File: src/rtl/ncl_pkg.sv
// rtl/ncl_pkg.sv - dual-rail (NCL) rail codes, codec helpers and bridge FSM states
//
// Purpose: shared definitions for the NCL adder bridge.
//   - Rail codes for one dual-rail digit.
//   - Binary <-> dual-rail conversion functions.
//   - Completion and illegal-code detection functions.
//   - The bridge FSM state type.
//   Helpers work on a fixed maximum width (NCL_MAXB digits). Callers zero-extend
//   their buses into that width, and pass the number of live digits where it matters.
// Ports: none (package).
package ncl_pkg;

   localparam logic [1:0] NCL_NULL = 2'b00;
   localparam logic [1:0] NCL_D0   = 2'b01;
   localparam logic [1:0] NCL_D1   = 2'b10;
   localparam logic [1:0] NCL_ILL  = 2'b11;

   localparam int NCL_MAXB = 16;
   localparam int NCL_DRW  = 2 * NCL_MAXB;

   typedef enum logic [1:0] {
      ST_IDLE = 2'd0,
      ST_DATA = 2'd1,
      ST_NULL = 2'd2,
      ST_FAIL = 2'd3
   } ncl_state_t;

   function automatic logic [NCL_DRW-1:0] dr_encode(input logic [NCL_MAXB-1:0] bin);
      logic [NCL_DRW-1:0] dr;
      dr = '0;
      for (int i = 0; i < NCL_MAXB; i++) begin
         dr[2*i +: 2] = bin[i] ? NCL_D1 : NCL_D0;
      end
      return dr;
   endfunction

   function automatic logic [NCL_MAXB-1:0] dr_decode(input logic [NCL_DRW-1:0] dr);
      logic [NCL_MAXB-1:0] bin;
      bin = '0;
      for (int i = 0; i < NCL_MAXB; i++) begin
         bin[i] = (dr[2*i +: 2] == NCL_D1);
      end
      return bin;
   endfunction

   function automatic logic is_complete_data(input logic [NCL_DRW-1:0] dr, input int n);
      logic ok;
      ok = 1'b1;
      for (int i = 0; i < NCL_MAXB; i++) begin
         if (i < n && (dr[2*i +: 2] == NCL_NULL || dr[2*i +: 2] == NCL_ILL)) ok = 1'b0;
      end
      return ok;
   endfunction

   function automatic logic is_complete_null(input logic [NCL_DRW-1:0] dr, input int n);
      logic ok;
      ok = 1'b1;
      for (int i = 0; i < NCL_MAXB; i++) begin
         if (i < n && dr[2*i +: 2] != NCL_NULL) ok = 1'b0;
      end
      return ok;
   endfunction

   function automatic logic has_illegal(input logic [NCL_DRW-1:0] dr, input int n);
      logic bad;
      bad = 1'b0;
      for (int i = 0; i < NCL_MAXB; i++) begin
         if (i < n && dr[2*i +: 2] == NCL_ILL) bad = 1'b1;
      end
      return bad;
   endfunction

endpackage

File: src/rtl/ncl_sync2.sv
// rtl/ncl_sync2.sv - two-flop synchronizer for asynchronous dual-rail inputs
//
// Purpose: brings the asynchronous adder outputs into the clk domain.
// Ports:
//   clk    in  1  rising-edge clock
//   rst_n  in  1  synchronous active-low reset, clears both stages to 0
//   d      in  W  asynchronous input bus
//   q      out W  synchronized bus (second stage)
module ncl_sync2 #(
   parameter int W = 10
) (
   input  logic         clk,
   input  logic         rst_n,
   input  logic [W-1:0] d,
   output logic [W-1:0] q
);

   logic [W-1:0] meta;

   always_ff @(posedge clk) begin
      if (!rst_n) begin
         meta <= '0;
         q    <= '0;
      end else begin
         meta <= d;
         q    <= meta;
      end
   end

endmodule

File: src/rtl/ncl_adder_sync_bridge.sv
// rtl/ncl_adder_sync_bridge.sv - clocked four-phase front/back end for a dual-rail NCL adder
//
// Purpose: accepts binary operands over valid/ready, drives them as one DATA
//   wavefront, captures sum/overflow once the synchronized result is complete and
//   stable, then drives NULL and waits for the adder to return to NULL.
// Ports:
//   clk, rst_n              clock, synchronous active-low reset
//   in_valid/in_ready       operand handshake; in_a, in_b (two's complement), in_cin
//   out_valid/out_ready     result handshake; out_sum, out_ovf, out_err
//   dr_a, dr_b, dr_cin      dual-rail operands to the adder
//   dr_s, dr_ovf            dual-rail result from the adder (asynchronous)
//   busy                    high whenever the FSM is not idle
module ncl_adder_sync_bridge #(
   parameter int NBITS   = 4,
   parameter int TIMEOUT = 255
) (
   input  logic               clk,
   input  logic               rst_n,
   input  logic               in_valid,
   output logic               in_ready,
   input  logic [NBITS-1:0]   in_a,
   input  logic [NBITS-1:0]   in_b,
   input  logic               in_cin,
   output logic               out_valid,
   input  logic               out_ready,
   output logic [NBITS-1:0]   out_sum,
   output logic               out_ovf,
   output logic               out_err,
   output logic [2*NBITS-1:0] dr_a,
   output logic [2*NBITS-1:0] dr_b,
   output logic [1:0]         dr_cin,
   input  logic [2*NBITS-1:0] dr_s,
   input  logic [1:0]         dr_ovf,
   output logic               busy
);
   import ncl_pkg::*;

   // Result bundle: overflow is treated as one extra digit above the sum digits.
   localparam int SW = 2*NBITS + 2;
   localparam int ND = NBITS + 1;

   ncl_state_t       state, state_nxt;
   logic [SW-1:0]    sync_q;
   logic [SW-1:0]    prev_q;
   logic [NBITS-1:0] a_q, b_q;
   logic             cin_q;
   logic [7:0]       wait_cnt;
   logic [NBITS:0]   dec;
   logic             cmp_d, cmp_n, ill, stable, tmo, accept;
   logic             capture_ok, capture_err;

   ncl_sync2 #(.W(SW)) u_sync (
      .clk   (clk),
      .rst_n (rst_n),
      .d     ({dr_ovf, dr_s}),
      .q     (sync_q)
   );

   always_comb begin
      // stable means the synchronized code held its value across the last edge;
      // combined with completion this fires on the second consecutive edge that
      // sees the same complete code.
      stable   = (sync_q == prev_q);
      cmp_d    = is_complete_data(NCL_DRW'(sync_q), ND);
      cmp_n    = is_complete_null(NCL_DRW'(sync_q), ND);
      ill      = has_illegal(NCL_DRW'(sync_q), ND);
      dec      = (NBITS+1)'(dr_decode(NCL_DRW'(sync_q)));
      // Counter starts at 0 on state entry, so TIMEOUT-1 marks the last allowed cycle.
      tmo      = (wait_cnt == 8'(TIMEOUT - 1));
      in_ready = rst_n && (state == ST_IDLE) && !out_valid;
      accept   = in_valid && in_ready;
      busy     = (state != ST_IDLE);
   end

   always_comb begin
      dr_a   = '0;
      dr_b   = '0;
      dr_cin = NCL_NULL;
      if (state == ST_DATA) begin
         dr_a   = (2*NBITS)'(dr_encode(NCL_MAXB'(a_q)));
         dr_b   = (2*NBITS)'(dr_encode(NCL_MAXB'(b_q)));
         dr_cin = cin_q ? NCL_D1 : NCL_D0;
      end
   end

   always_comb begin
      state_nxt   = state;
      capture_ok  = 1'b0;
      capture_err = 1'b0;
      case (state)
         ST_IDLE: begin
            if (accept) state_nxt = ST_DATA;
         end
         ST_DATA: begin
            if (ill) begin
               capture_err = 1'b1;
               state_nxt   = ST_NULL;
            end else if (cmp_d && stable) begin
               capture_ok  = 1'b1;
               state_nxt   = ST_NULL;
            end else if (tmo) begin
               capture_err = 1'b1;
               state_nxt   = ST_NULL;
            end
         end
         ST_NULL: begin
            if (cmp_n && stable) state_nxt = ST_IDLE;
            else if (tmo)        state_nxt = ST_FAIL;
         end
         ST_FAIL: state_nxt = ST_FAIL;
         default: state_nxt = ST_IDLE;
      endcase
   end

   always_ff @(posedge clk) begin
      if (!rst_n) begin
         state     <= ST_IDLE;
         prev_q    <= '0;
         a_q       <= '0;
         b_q       <= '0;
         cin_q     <= 1'b0;
         wait_cnt  <= '0;
         out_valid <= 1'b0;
         out_sum   <= '0;
         out_ovf   <= 1'b0;
         out_err   <= 1'b0;
      end else begin
         state  <= state_nxt;
         prev_q <= sync_q;

         if (state_nxt != state)
            wait_cnt <= '0;
         else if (state == ST_DATA || state == ST_NULL)
            wait_cnt <= wait_cnt + 8'd1;

         if (accept) begin
            a_q   <= in_a;
            b_q   <= in_b;
            cin_q <= in_cin;
         end

         if (capture_ok) begin
            out_valid <= 1'b1;
            out_sum   <= dec[NBITS-1:0];
            out_ovf   <= dec[NBITS];
            out_err   <= 1'b0;
         end else if (capture_err) begin
            out_valid <= 1'b1;
            out_sum   <= '0;
            out_ovf   <= 1'b0;
            out_err   <= 1'b1;
         end else if (out_valid && out_ready) begin
            out_valid <= 1'b0;
         end
      end
   end

endmodule

File: config.mk
export PLATFORM = ihp-sg13g2
export DESIGN_NAME = ncl_adder_sync_bridge
export DESIGN_NICKNAME = d
export VERILOG_FILES = /design/src/rtl/ncl_pkg.sv /design/src/rtl/ncl_sync2.sv /design/src/rtl/ncl_adder_sync_bridge.sv
export SDC_FILE = /design/constraint.sdc
export NUM_CORES = 1
export LEC_CHECK = 0
export ABC_AREA = 1
export BUFFER_PORTS_ARGS = -buffer_cell sg13g2_buf_2
export CAP_MARGIN = 0
export CORE_MARGIN = 30
export CORE_UTILIZATION = 45
export DETAILED_ROUTE_END_ITERATION = 16
export PLACE_DENSITY = 0.67
export SLEW_MARGIN = 20
export SYNTH_ARGS = -nofsm -noshare
export SYNTH_HDL_FRONTEND = slang
export SYNTH_SLANG_ARGS = --single-unit
File: constraint.sdc
create_clock -name clk -period 1.6 [get_ports clk]
set_input_delay 0.32 -clock clk [delete_from_list [all_inputs] [get_ports clk]]
set_output_delay 0.32 -clock clk [all_outputs]
set_load 0.02 [all_outputs]
After elaboration in Yosys (flattened, before gate mapping) --
Index checks and enable logic that the tools add are counted.
Storage, ports and cells: register bits 56, output and inout bits 27, word-level logic and storage cells 107
Cells by class: add/subtract/negate cells 1, equality and inequality tests 16, muxes and demuxes 48, bitwise gates (word level) 1, reductions and logical operators 29
Operators with widths (count):
- 2-to-1 mux 2 bit | 16
- 2-to-1 mux 1 bit | 27
- equality test 2 bit, second input constant | 12
- 2-to-1 mux 8 bit | 2
- nonzero test 2 bit | 7
- zero test 2 bit | 6
- equality test 10 bit | 1
- adder 8 x 1 -> 8 bit, second input constant | 1
- equality test 8 bit, second input constant | 1
- 2-to-1 mux 4 bit | 2
- one-hot mux 2 bit (4 select lines) | 1
- logical AND 1 bit | 6
- logical OR 1 bit | 6
- OR reduction 2 bit | 2
- nonzero test 3 bit | 1
- equality test 2 x 1 -> 1 bit, second input constant | 1
- inequality test 2 bit | 1
- zero test 1 bit | 1
- NOT 1 bit | 1

Longest topological paths before layout --
Gate-level depths: netlist (run 1).
depth after elaboration 13, mapped depth 12, mapped depth without buffers 12

Modules after synthesis --
From an unflattened synthesis (run 1), not the netlist that was laid out.
Second synthesis, totals: cells, all modules 292, area total of the unflattened synthesis 4744.5 µm²
Modules (own cells, without submodules):
- ncl_adder_sync_bridge | instances 1, cells each 229, area each 3452.7 µm², seq. area each 1763.6 µm²
- ncl_sync2 | instances 1, cells each 63, area each 1291.9 µm², seq. area each 979.8 µm²

Worst setup path after synthesis (run 1) --
No wires, ideal clock.
path kind input port to flip-flop, start point input rst_n, end point register a_q[3], setup time 126 ps, data arrival time 1200 ps, setup slack 273 ps, cell stages on the path 6, path buffers 1, path through inv_1 > nor3_1 > nand2_2 > buf_1 > o21ai_1 > a21oi_1
Between the ends: word-level cells in the longest chain between the ends 3
Ends and longest elaborated chain:
- start: declaration | RTL line ncl_adder_sync_bridge.sv:18 | input logic rst_n,
- logical AND 1 bit (2 in series) | RTL line ncl_adder_sync_bridge.sv:70 | in_ready = rst_n && (state == ST_IDLE) && !out_valid;
- named net in_ready | RTL line ncl_adder_sync_bridge.sv:20 | output logic in_ready,
- logical AND 1 bit | RTL line ncl_adder_sync_bridge.sv:71 | accept = in_valid && in_ready;
- end signal: assignment | RTL line ncl_adder_sync_bridge.sv:137 | a_q <= in_a;
- end: declaration | RTL line ncl_adder_sync_bridge.sv:45 | logic [NBITS-1:0] a_q, b_q;
The timed path passes the listed nets, and every way through them passes these cells. A chain may end at the register's enable or synchronous reset.

Final worst setup path (run 1) --
start point register state[0], end point output dr_b[5]
Between the ends: word-level cells in the longest chain between the ends 2
Ends and longest elaborated chain:
- start: declaration | RTL line ncl_adder_sync_bridge.sv:42 | ncl_state_t state, state_nxt;
- start signal: assignment | RTL line ncl_adder_sync_bridge.sv:128 | state <= state_nxt;
- equality test 2 x 1 -> 1 bit | RTL line ncl_adder_sync_bridge.sv:79 | if (state == ST_DATA) begin
- 2-to-1 mux 8 bit | RTL line ncl_adder_sync_bridge.sv:79
- end: declaration | RTL line ncl_adder_sync_bridge.sv:30 | output logic [2*NBITS-1:0] dr_b,
Every way passes these cells.

==> results.json, run 1 <==
{
  "ant_nets": 0,
  "crit_cells": 6,
  "ys_types": 24,
  "crit_required_ns": 1.28,
  "htree_levels": 3,
  "fin_crit_sh_pct": 90.8,
  "crit_path_start_kind": "flip-flop",
  "finalSetupViolations": 0,
  "tritoncts": "built",
  "cts_hold_buf": 0,
  "cts_num_sinks": 56,
  "p_leak_nw": 315,
  "die_h_um": 164,
  "vias": 1960,
  "worstSetupEndpointType": "output port",
  "synth.most_common_cell": "nand2_1",
  "die_w_um": 164,
  "reg2reg_to": "out_sum[1]$_SDFFE_PN0P_",
  "firstDrtPassIters": 4,
  "crit_top_cell": "inv_1",
  "yosys-top-cells-area": "dfrbpq_1 57%, nand2_1 9.3%, inv_1 6.1%, nor2_1 6.0%, xnor2_1 3.3%",
  "synth_top_area_share_pct": 56.9,
  "synth_area_um2": 4820,
  "grt_antenna_before_repair": 0,
  "grt_first_pass_wirelength_mm": 12.8,
  "grt_max_degree": 9,
  "area_delta_synth_final_pct": 20.5,
  "power.density_nw_per_um2": 454,
  "cts-root-buf": "buf_4",
  "ys_seq_area_share_pct": 56.9,
  "drtIter0Drc": 72,
  "cts_setup_buffers": 0,
  "max_stage_delay_ns": 0.22,
  "worstPathCellList": "inv_1, nor2_2, inv_1, buf_1, nor2_1, buf_2",
  "synth_common_cells": "62 x nand2_1, 56 x dfrbpq_1, 54 x inv_1",
  "synth_top_area_cell": "dfrbpq_1",
  "place_congestion": 0.509,
  "taps": 0,
  "critPathMaxFanout": 8,
  "slowest_stage": "dfrbpq_1",
  "grt_pass1_vias": 2001,
  "track_usage_pct": 4.38,
  "fp.coreArea_um2": 10500,
  "synth_cells": 311,
  "nets": 453,
  "hold_class": "in -> reg",
  "num-fill-cells": 619,
  "wl_mm": 8.16,
  "slew_violations": 0,
  "hold_viol_final": 0,
  "fin_area_um2": 5810,
  "cts_made_buffers": 9,
  "ctsLongestPathBuffers": 2,
  "clock_latency_ns": 0.23,
  "diodes": 0,
  "viasPerCell": 4.58,
  "critPathCapture": "dr_b[5]",
  "rsz0062_at_grt": "no",
  "ys_ff_latch": 56,
  "worst_slack_ns": 0.147,
  "start_util_pct": 45.8,
  "fmax_mhz": 688,
  "io_pins": 50,
  "num_rows": 27,
  "routedWlPerCell_um": 19.1,
  "worst_pin_slew_ns": 0.319,
  "place_hpwl_mm": 6.84,
  "crit_start": "state[0]$_SDFF_PN0_",
  "outcome": "finished clean",
  "max_slew_margin_pct": 87.3,
  "avgSynthCellArea_um2": 15.5,
  "maxCapViolations": 0,
  "critPathKind": "reg -> out",
  "dieArea_um2": 26700,
  "dp_slack_ns": 0.209,
  "clock-skew-final_ns": 0.00665,
  "gr-total-overflow": 0,
  "place_area_um2": 5680,
  "clk_pin_slew_worst_paths_ns": 0.05,
  "ir_worst_vdd_v": 0.00573,
  "io_buffers": 49,
  "cp.buffers_inverters": 4,
  "crit_family": "buffers and inverters",
  "drc_errors": 0,
  "cts_resized": 0,
  "arrival_ns": 1.13,
  "reg2reg_depth": 8,
  "r2r_slack_ns": 0.20,
  "synthFlopType": "dfrbpq_1",
  "synth_warnings": 1,
  "final.setup.tns_ns": 0,
  "crit-reg2reg-launch": "u_sync.q[2]$_SDFF_PN0_",
  "layout-drive-gt1-share_pct": 15.9,
  "drv_fanout": 0,
  "finalCriticalPeriod_ns": 1.45
}
==> flip-flops by register name, indices dropped and copies added, names as in the netlist <==
| register | cells |
|---|---|
| u_sync.q | 10 |
| wait_cnt | 8 |
| out_err | 1 |
| prev_q | 10 |
| u_sync.meta | 10 |
| state | 2 |
| out_sum | 4 |
| a_q | 4 |
| out_ovf | 1 |
| out_valid | 1 |
| cin_q | 1 |
| b_q | 4 |
==> logic make-up (layout without fill, tap and decap cells) <==
family                    Yosys count  after routing  synth area share [%]
AOI/OAI and AO/OA                  29             29                  5.83
xor gates and xnor gates           17             17                  5.11
buffers and inverters              61            123                  7.48
DFF                                56             56                  56.9
other                               1             56                 0.150
and+or+nand+nor                   147            147                  24.6
==> metal layers <==
layer	share of wire, %	global-route usage [%]	wire (um)
Metal4	0.50	0	41
Metal3	37	6.00	3040
Metal2	62	12.3	5080
Metal5	0	0	0
==> layout make-up <==
cell class | count | area (um2) | area share (%)
tie | 56 | 406 | 6.99
inverter | 54 | 294 | 5.06
multi-input combinational | 193 | 1710 | 29.5
clock buffer | 9 | 131 | 2.25
sequential | 56 | 2740 | 47.2
timing repair buffer | 60 | 524 | 9.02
==> worst min-delay path by stage <==
stage	start	to	slack [ns]	cells after the start
2_1_floorplan	u_sync.meta[0]$_SDFF_PN0_	u_sync.q[0]$_SDFF_PN0_	0.24	2
3_3_place_gp	u_sync.meta[3]$_SDFF_PN0_	u_sync.q[3]$_SDFF_PN0_	0.24	2
3_5_place_dp	u_sync.meta[1]$_SDFF_PN0_	u_sync.q[1]$_SDFF_PN0_	0.25	2
4_1_cts	dr_s[1]	u_sync.meta[1]$_SDFF_PN0_	0.22	3
5_1_grt	dr_s[6]	u_sync.meta[6]$_SDFF_PN0_	0.20	3
6_report	dr_s[7]	u_sync.meta[7]$_SDFF_PN0_	0.23	3
==> worst register-to-register path, stage by stage (launching register included) <==
cell and delay, ns:
dfrbpq_1 0.28, xnor2_1 0.13, nand2_1 0.07, nor2_1 0.06, nand2_1 0.07, nor2b_2 0.07
nand3_1 0.28, nor3_1 0.21, a21o_1 0.12
==> through the flow <==
step	std cells	power, mW	hold WS [ns]	util [%]
floorplan	366	2.12	0.241	-
global placement	419	2.19	0.242	53.9
detailed placement	419	2.20	0.246	53.9
CTS	428	2.67	0.217	55.2
global route	428	2.74	0.201	55.2
finish	428	2.64	0.230	55.2
==> power by group <==
group          switching (mW)  total [mW]  internal, mW
sequential             0.0213        1.97          1.95
combinational           0.124       0.203        0.0791
clock                   0.264       0.471         0.207
total                   0.409        2.64          2.23
==> cells in the final DEF, fill, tap and decap left out, drive strengths merged <==
cell / n
a21o: 5
a21oi: 14
and3: 1
buf: 69
dfrbpq: 56
inv: 54
nand2: 65
nand2b: 7
nand3: 5
nand4: 1
nor2: 42
nor2b: 15
nor3: 9
nor4: 1
o21ai: 10
or2: 1
tiehi: 56
xnor2: 11
xor2: 6
Note: power is estimated with default switching activity, not from simulation.
==> run 2: changes to the inputs <==
CORE_ASPECT_RATIO = 0.8   (was not set)
RECOVER_POWER = 25   (was not set)
==> results.json, run 2 (synthesized netlist as in run 1, its figures left out) <==
{
  "power_mw": 2.66,
  "cts_resized": 0,
  "crit_top_cell": "inv_1",
  "area_delta_synth_final_pct": 20.9,
  "maxCapViolations": 0,
  "fmax_mhz": 711,
  "start_util_pct": 46.2,
  "p_leak_nw": 305,
  "drtIter0Drc": 101,
  "clock-skew-final_ns": 0.0144,
  "die_h_um": 153,
  "fin_area_um2": 5840,
  "wl_metal3_mm": 3.37,
  "whs_ns": 0.225,
  "htree_levels": 3,
  "final.setup.tns_ns": 0,
  "hold_viol_final": 0,
  "outcome": "finished clean",
  "cts_made_buffers": 9,
  "metal2Wirelength_mm": 4.51,
  "tritoncts": "built",
  "fp.coreArea_um2": 10500,
  "cts_num_sinks": 56,
  "dieArea_um2": 26800,
  "slowest_stage": "dfrbpq_1",
  "rsz0062_at_grt": "no",
  "final_core_util_pct": 55.8,
  "nets": 456,
  "taps": 0,
  "cts-root-buf": "buf_4",
  "crit_path_start_kind": "flip-flop",
  "viasPerCell": 4.60,
  "diodes": 0,
  "clock_latency_ns": 0.25,
  "power.density_nw_per_um2": 455,
  "drv_fanout": 0,
  "layout-drive-gt1-share_pct": 15.3,
  "ant_nets": 0,
  "vias": 1984,
  "max_slew_margin_pct": 91.7,
  "num_rows": 24,
  "clk_pin_slew_worst_paths_ns": 0.05,
  "place_congestion": 0.499,
  "finalCriticalPeriod_ns": 1.41,
  "fin_crit_sh_pct": 87.9,
  "firstDrtPassIters": 4,
  "io_pins": 50,
  "place_hpwl_mm": 6.57,
  "top_regs": "prev_q x10, u_sync.meta x10, u_sync.q x10",
  "wl_mm": 8.02,
  "metal4WireLength_um": 139,
  "place_area_um2": 5680,
  "worst_pin_slew_ns": 0.208,
  "max_stage_delay_ns": 0.21,
  "finalSetupViolations": 0,
  "grt_antenna_before_repair": 0,
  "critPathMaxFanout": 8,
  "ctsLongestPathBuffers": 2,
  "slew_violations": 0,
  "drc_errors": 0,
  "arrival_ns": 1.09,
  "gr-total-overflow": 0,
  "die_w_um": 176,
  "final_common_cell": "nand2_1",
  "io_buffers": 49,
  "grt_max_degree": 9,
  "grt_pass1_vias": 2096,
  "worstSetupEndpointType": "output port",
  "worstPathCellList": "inv_1, nor2_2, inv_1, buf_1, nor2_1, buf_2",
  "routedWlPerCell_um": 18.6,
  "most-common-layout-cells": "62 x nand2_1, 56 x dfrbpq_1, 56 x tiehi",
  "crit_required_ns": 1.28,
  "critPathKind": "reg -> out",
  "hold_class": "in -> reg",
  "ir_worst_vdd_v": 0.00429,
  "grt_first_pass_wirelength_mm": 12.9,
  "track_usage_pct": 4.27
}
## run 2: cell count changes in the layout (fill, tap and decap cells not counted), sizes merged
cell,delta
buf,+3
## run 2: layer usage
metal   vias to the layer above  part of all wire [%]  GRT usage [%]
Metal5                        -                     0              0
Metal4                        0                   1.7              0
Metal3                       21                    42           6.63
Metal2                      792                    56           10.9
Metal1                     1171                     -              -
## run 2: worst paths after layout
kind                              from                        end  slack [ns]  depth (start not counted)
max reg2reg     u_sync.q[8]$_SDFF_PN0_   wait_cnt[1]$_SDFFE_PP0P_        0.25                          9
min                            dr_s[1]  u_sync.meta[1]$_SDFF_PN0_        0.23                          3
max                state[0]$_SDFF_PN0_                    dr_a[0]        0.19                          6
min reg2reg  u_sync.meta[9]$_SDFF_PN0_     u_sync.q[9]$_SDFF_PN0_        0.24                          2
## run 2: timing repair
action | CTS | global route
endpoints found under the setup margin | 0 | 1
setup buffers | 0 | 3
hold buffers | 0 | 0
## run 2: stage by stage
step / setup slack [ns] / std cells
after CTS: 0.153 / 428
after detailed placement: 0.168 / 419
after global routing: 0.0316 / 431
after floorplan: 0.273 / 366
after global placement: 0.182 / 419
final: 0.194 / 431
## run 2: critical path, delay by kind of cell, from the launching register on
family / cells / cell delay [ns]
DFF: 1 / 0.21
and+or+nand+nor: 2 / 0.17
buffers and inverters: 4 / 0.47
## run 2: final cells by class
class | instances | area [um2]
Clock buffer | 9 | 131
Fill cell | 618 | 4620
Inverter | 54 | 294
Multi-Input combinational cell | 193 | 1710
Sequential cell | 56 | 2740
Tie cell | 56 | 406
Timing Repair Buffer | 63 | 548
## run 2: power breakdown
part	switching (mW)	total (mW)	internal, mW
clock network	0.281	0.489	0.207
logic	0.123	0.202	0.0787
registers	0.0211	1.97	1.94
==> run 3: changes to the inputs <==
ABC_AREA = not set   (was 1)
==> results.json, run 3 <==
{
  "routedWlPerCell_um": 21.5,
  "ctsLongestPathBuffers": 2,
  "yosys-top-cells-area": "dfrbpq_1 61%, and2_1 9.8%, mux2_1 3.6%, xnor2_1 3.5%, xor2_1 3.2%",
  "crit_start": "u_sync.q[9]$_SDFF_PN0_",
  "fmax_mhz": 682,
  "arrival_ns": 1.58,
  "drv_fanout": 0,
  "whs_ns": 0.237,
  "layout-drive-gt1-share_pct": 17.7,
  "outcome": "finished clean",
  "place_area_um2": 5410,
  "ir_worst_vdd_v": 0.00431,
  "fp.coreArea_um2": 9720,
  "metal2Wirelength_mm": 4.21,
  "crit-reg2reg-launch": "u_sync.q[9]$_SDFF_PN0_",
  "critPathMaxFanout": 8,
  "synth_area_um2": 4520,
  "grt_max_degree": 9,
  "ys_types": 26,
  "most-common-layout-cells": "56 x tiehi, 54 x dfrbpq_1, 49 x and2_1, 49 x buf_2",
  "wl_mm": 7.67,
  "area_delta_synth_final_pct": 23.0,
  "dieArea_um2": 25800,
  "htree_levels": 3,
  "grt_pass1_vias": 1906,
  "worstSetupEndpointType": "flip-flop",
  "finalSetupViolations": 0,
  "clock_latency_ns": 0.23,
  "firstDrtPassIters": 4,
  "final.setup.tns_ns": 0,
  "synth_warnings": 1,
  "clock-skew-final_ns": 0.00380,
  "taps": 0,
  "diodes": 0,
  "vias": 1753,
  "num_rows": 23,
  "die_h_um": 150,
  "finalCriticalPeriod_ns": 1.47,
  "synth_common_cells": "56 x dfrbpq_1, 49 x and2_1, 19 x nor2_1",
  "die_w_um": 172,
  "metal4WireLength_um": 131,
  "hold_start": "dr_s[7]",
  "ys_seq_area_share_pct": 60.7,
  "ys_ff_latch": 56,
  "cts_hold_buf": 0,
  "synth_cells": 235,
  "clk_pin_slew_worst_paths_ns": 0.05,
  "critPathKind": "reg -> reg",
  "grt_antenna_before_repair": 0,
  "hold_viol_final": 0,
  "io_buffers": 49,
  "tritoncts": "built",
  "fin_crit_sh_pct": 91.7,
  "synth_top_area_cell": "dfrbpq_1",
  "slew_violations": 0,
  "crit_path_start_kind": "flip-flop",
  "drtIter0Drc": 55,
  "viasPerCell": 4.92,
  "synthFlopType": "dfrbpq_1",
  "synth.most_common_cell": "dfrbpq_1",
  "worst_pin_slew_ns": 0.257,
  "drc_errors": 0,
  "num-fill-cells": 556,
  "place_hpwl_mm": 6.22,
  "top_regs": "prev_q x10, u_sync.meta x10, u_sync.q x10",
  "place_congestion": 0.508,
  "ant_nets": 0,
  "gr-total-overflow": 0,
  "wl_metal3_mm": 3.32,
  "synth_top_area_share_pct": 60.7,
  "cts_made_buffers": 9,
  "fin_area_um2": 5560,
  "rsz0062_at_grt": "no",
  "avgSynthCellArea_um2": 19.2,
  "power.density_nw_per_um2": 471,
  "max_slew_margin_pct": 89.7,
  "maxCapViolations": 0,
  "nets": 381,
  "grt_first_pass_wirelength_mm": 12.1,
  "io_pins": 50,
  "cts_num_sinks": 56,
  "track_usage_pct": 4.32,
  "hold_class": "in -> reg",
  "p_leak_nw": 280,
  "final_common_cell": "tiehi",
  "start_util_pct": 46.5,
  "cts-root-buf": "buf_4",
  "crit_required_ns": 1.71
}
[run 3: per-layer routing]
| metal | vias up | share of wire (%) | global-route usage (%) |
|---|---|---|---|
| Metal1 | 1003 | - | - |
| Metal2 | 726 | 55 | 10.8 |
| Metal3 | 24 | 43 | 6.96 |
| Metal4 | 0 | 1.7 | 0 |
| Metal5 | - | 0 | 0 |
[run 3: area by class of cell]
cell class / count / area [um2] / share of cell area, %
clock buffer: 9 / 131 / 2.35
inverter: 14 / 76.2 / 1.37
tie: 56 / 406 / 7.31
sequential: 56 / 2750 / 49.4
multi-input combinational: 153 / 1620 / 29.1
timing repair buffer: 68 / 582 / 10.5
[run 3: timing repair]
action,in CTS,in global routing
setup buffers,0,1
resized for setup,0,4
endpoints found under the setup margin,0,13
[run 3: kinds of logic (layout without fill, tap and decap cells)]
group / after synthesis / after routing / synth area share [%]
simple gates: 107 / 107 / 21.5
compound gates: 16 / 16 / 3.73
buf+inv: 25 / 91 / 3.61
mux: 9 / 9 / 3.61
other cells: 1 / 56 / 0.160
flops: 56 / 56 / 60.7
xor+xnor: 21 / 21 / 6.74
[run 3: through the flow]
stage / std cells / power [mW] / utilization, % / worst slack, ns
2_1_floorplan: 290 / 2.10 / - / 0.167
3_3_place_gp: 346 / 2.17 / 55.6 / 0.0202
3_5_place_dp: 346 / 2.17 / 55.6 / 0.0631
4_1_cts: 355 / 2.64 / 57.0 / 0.0404
5_1_grt: 356 / 2.71 / 57.2 / 0.0120
6_report: 356 / 2.62 / 57.2 / 0.133
[run 3: critical path, stage by stage, from the launching register on]
cell and delay, ns:
dfrbpq_1 0.21, xnor2_1 0.10, nand4_1 0.18, nor4_2 0.23, nand4_1 0.23, a221oi_1 0.18, buf_2 0.15, nor3_1 0.06
[run 3: worst paths after layout]
check	end	slack, ns	depth (start not counted)
worst max-delay path	wait_cnt[5]$_SDFFE_PP0P_	0.13	7
worst min-delay path	u_sync.meta[7]$_SDFF_PN0_	0.24	2
worst max register to register	wait_cnt[5]$_SDFFE_PP0P_	0.13	7
worst min register to register	u_sync.q[8]$_SDFF_PN0_	0.26	1
[run 3: power by group]
part	internal, mW	total [mW]	switching [mW]
combinational	0.0818	0.184	0.102
sequential	1.94	1.96	0.0209
clock	0.207	0.474	0.266
total	2.23	2.62	0.389
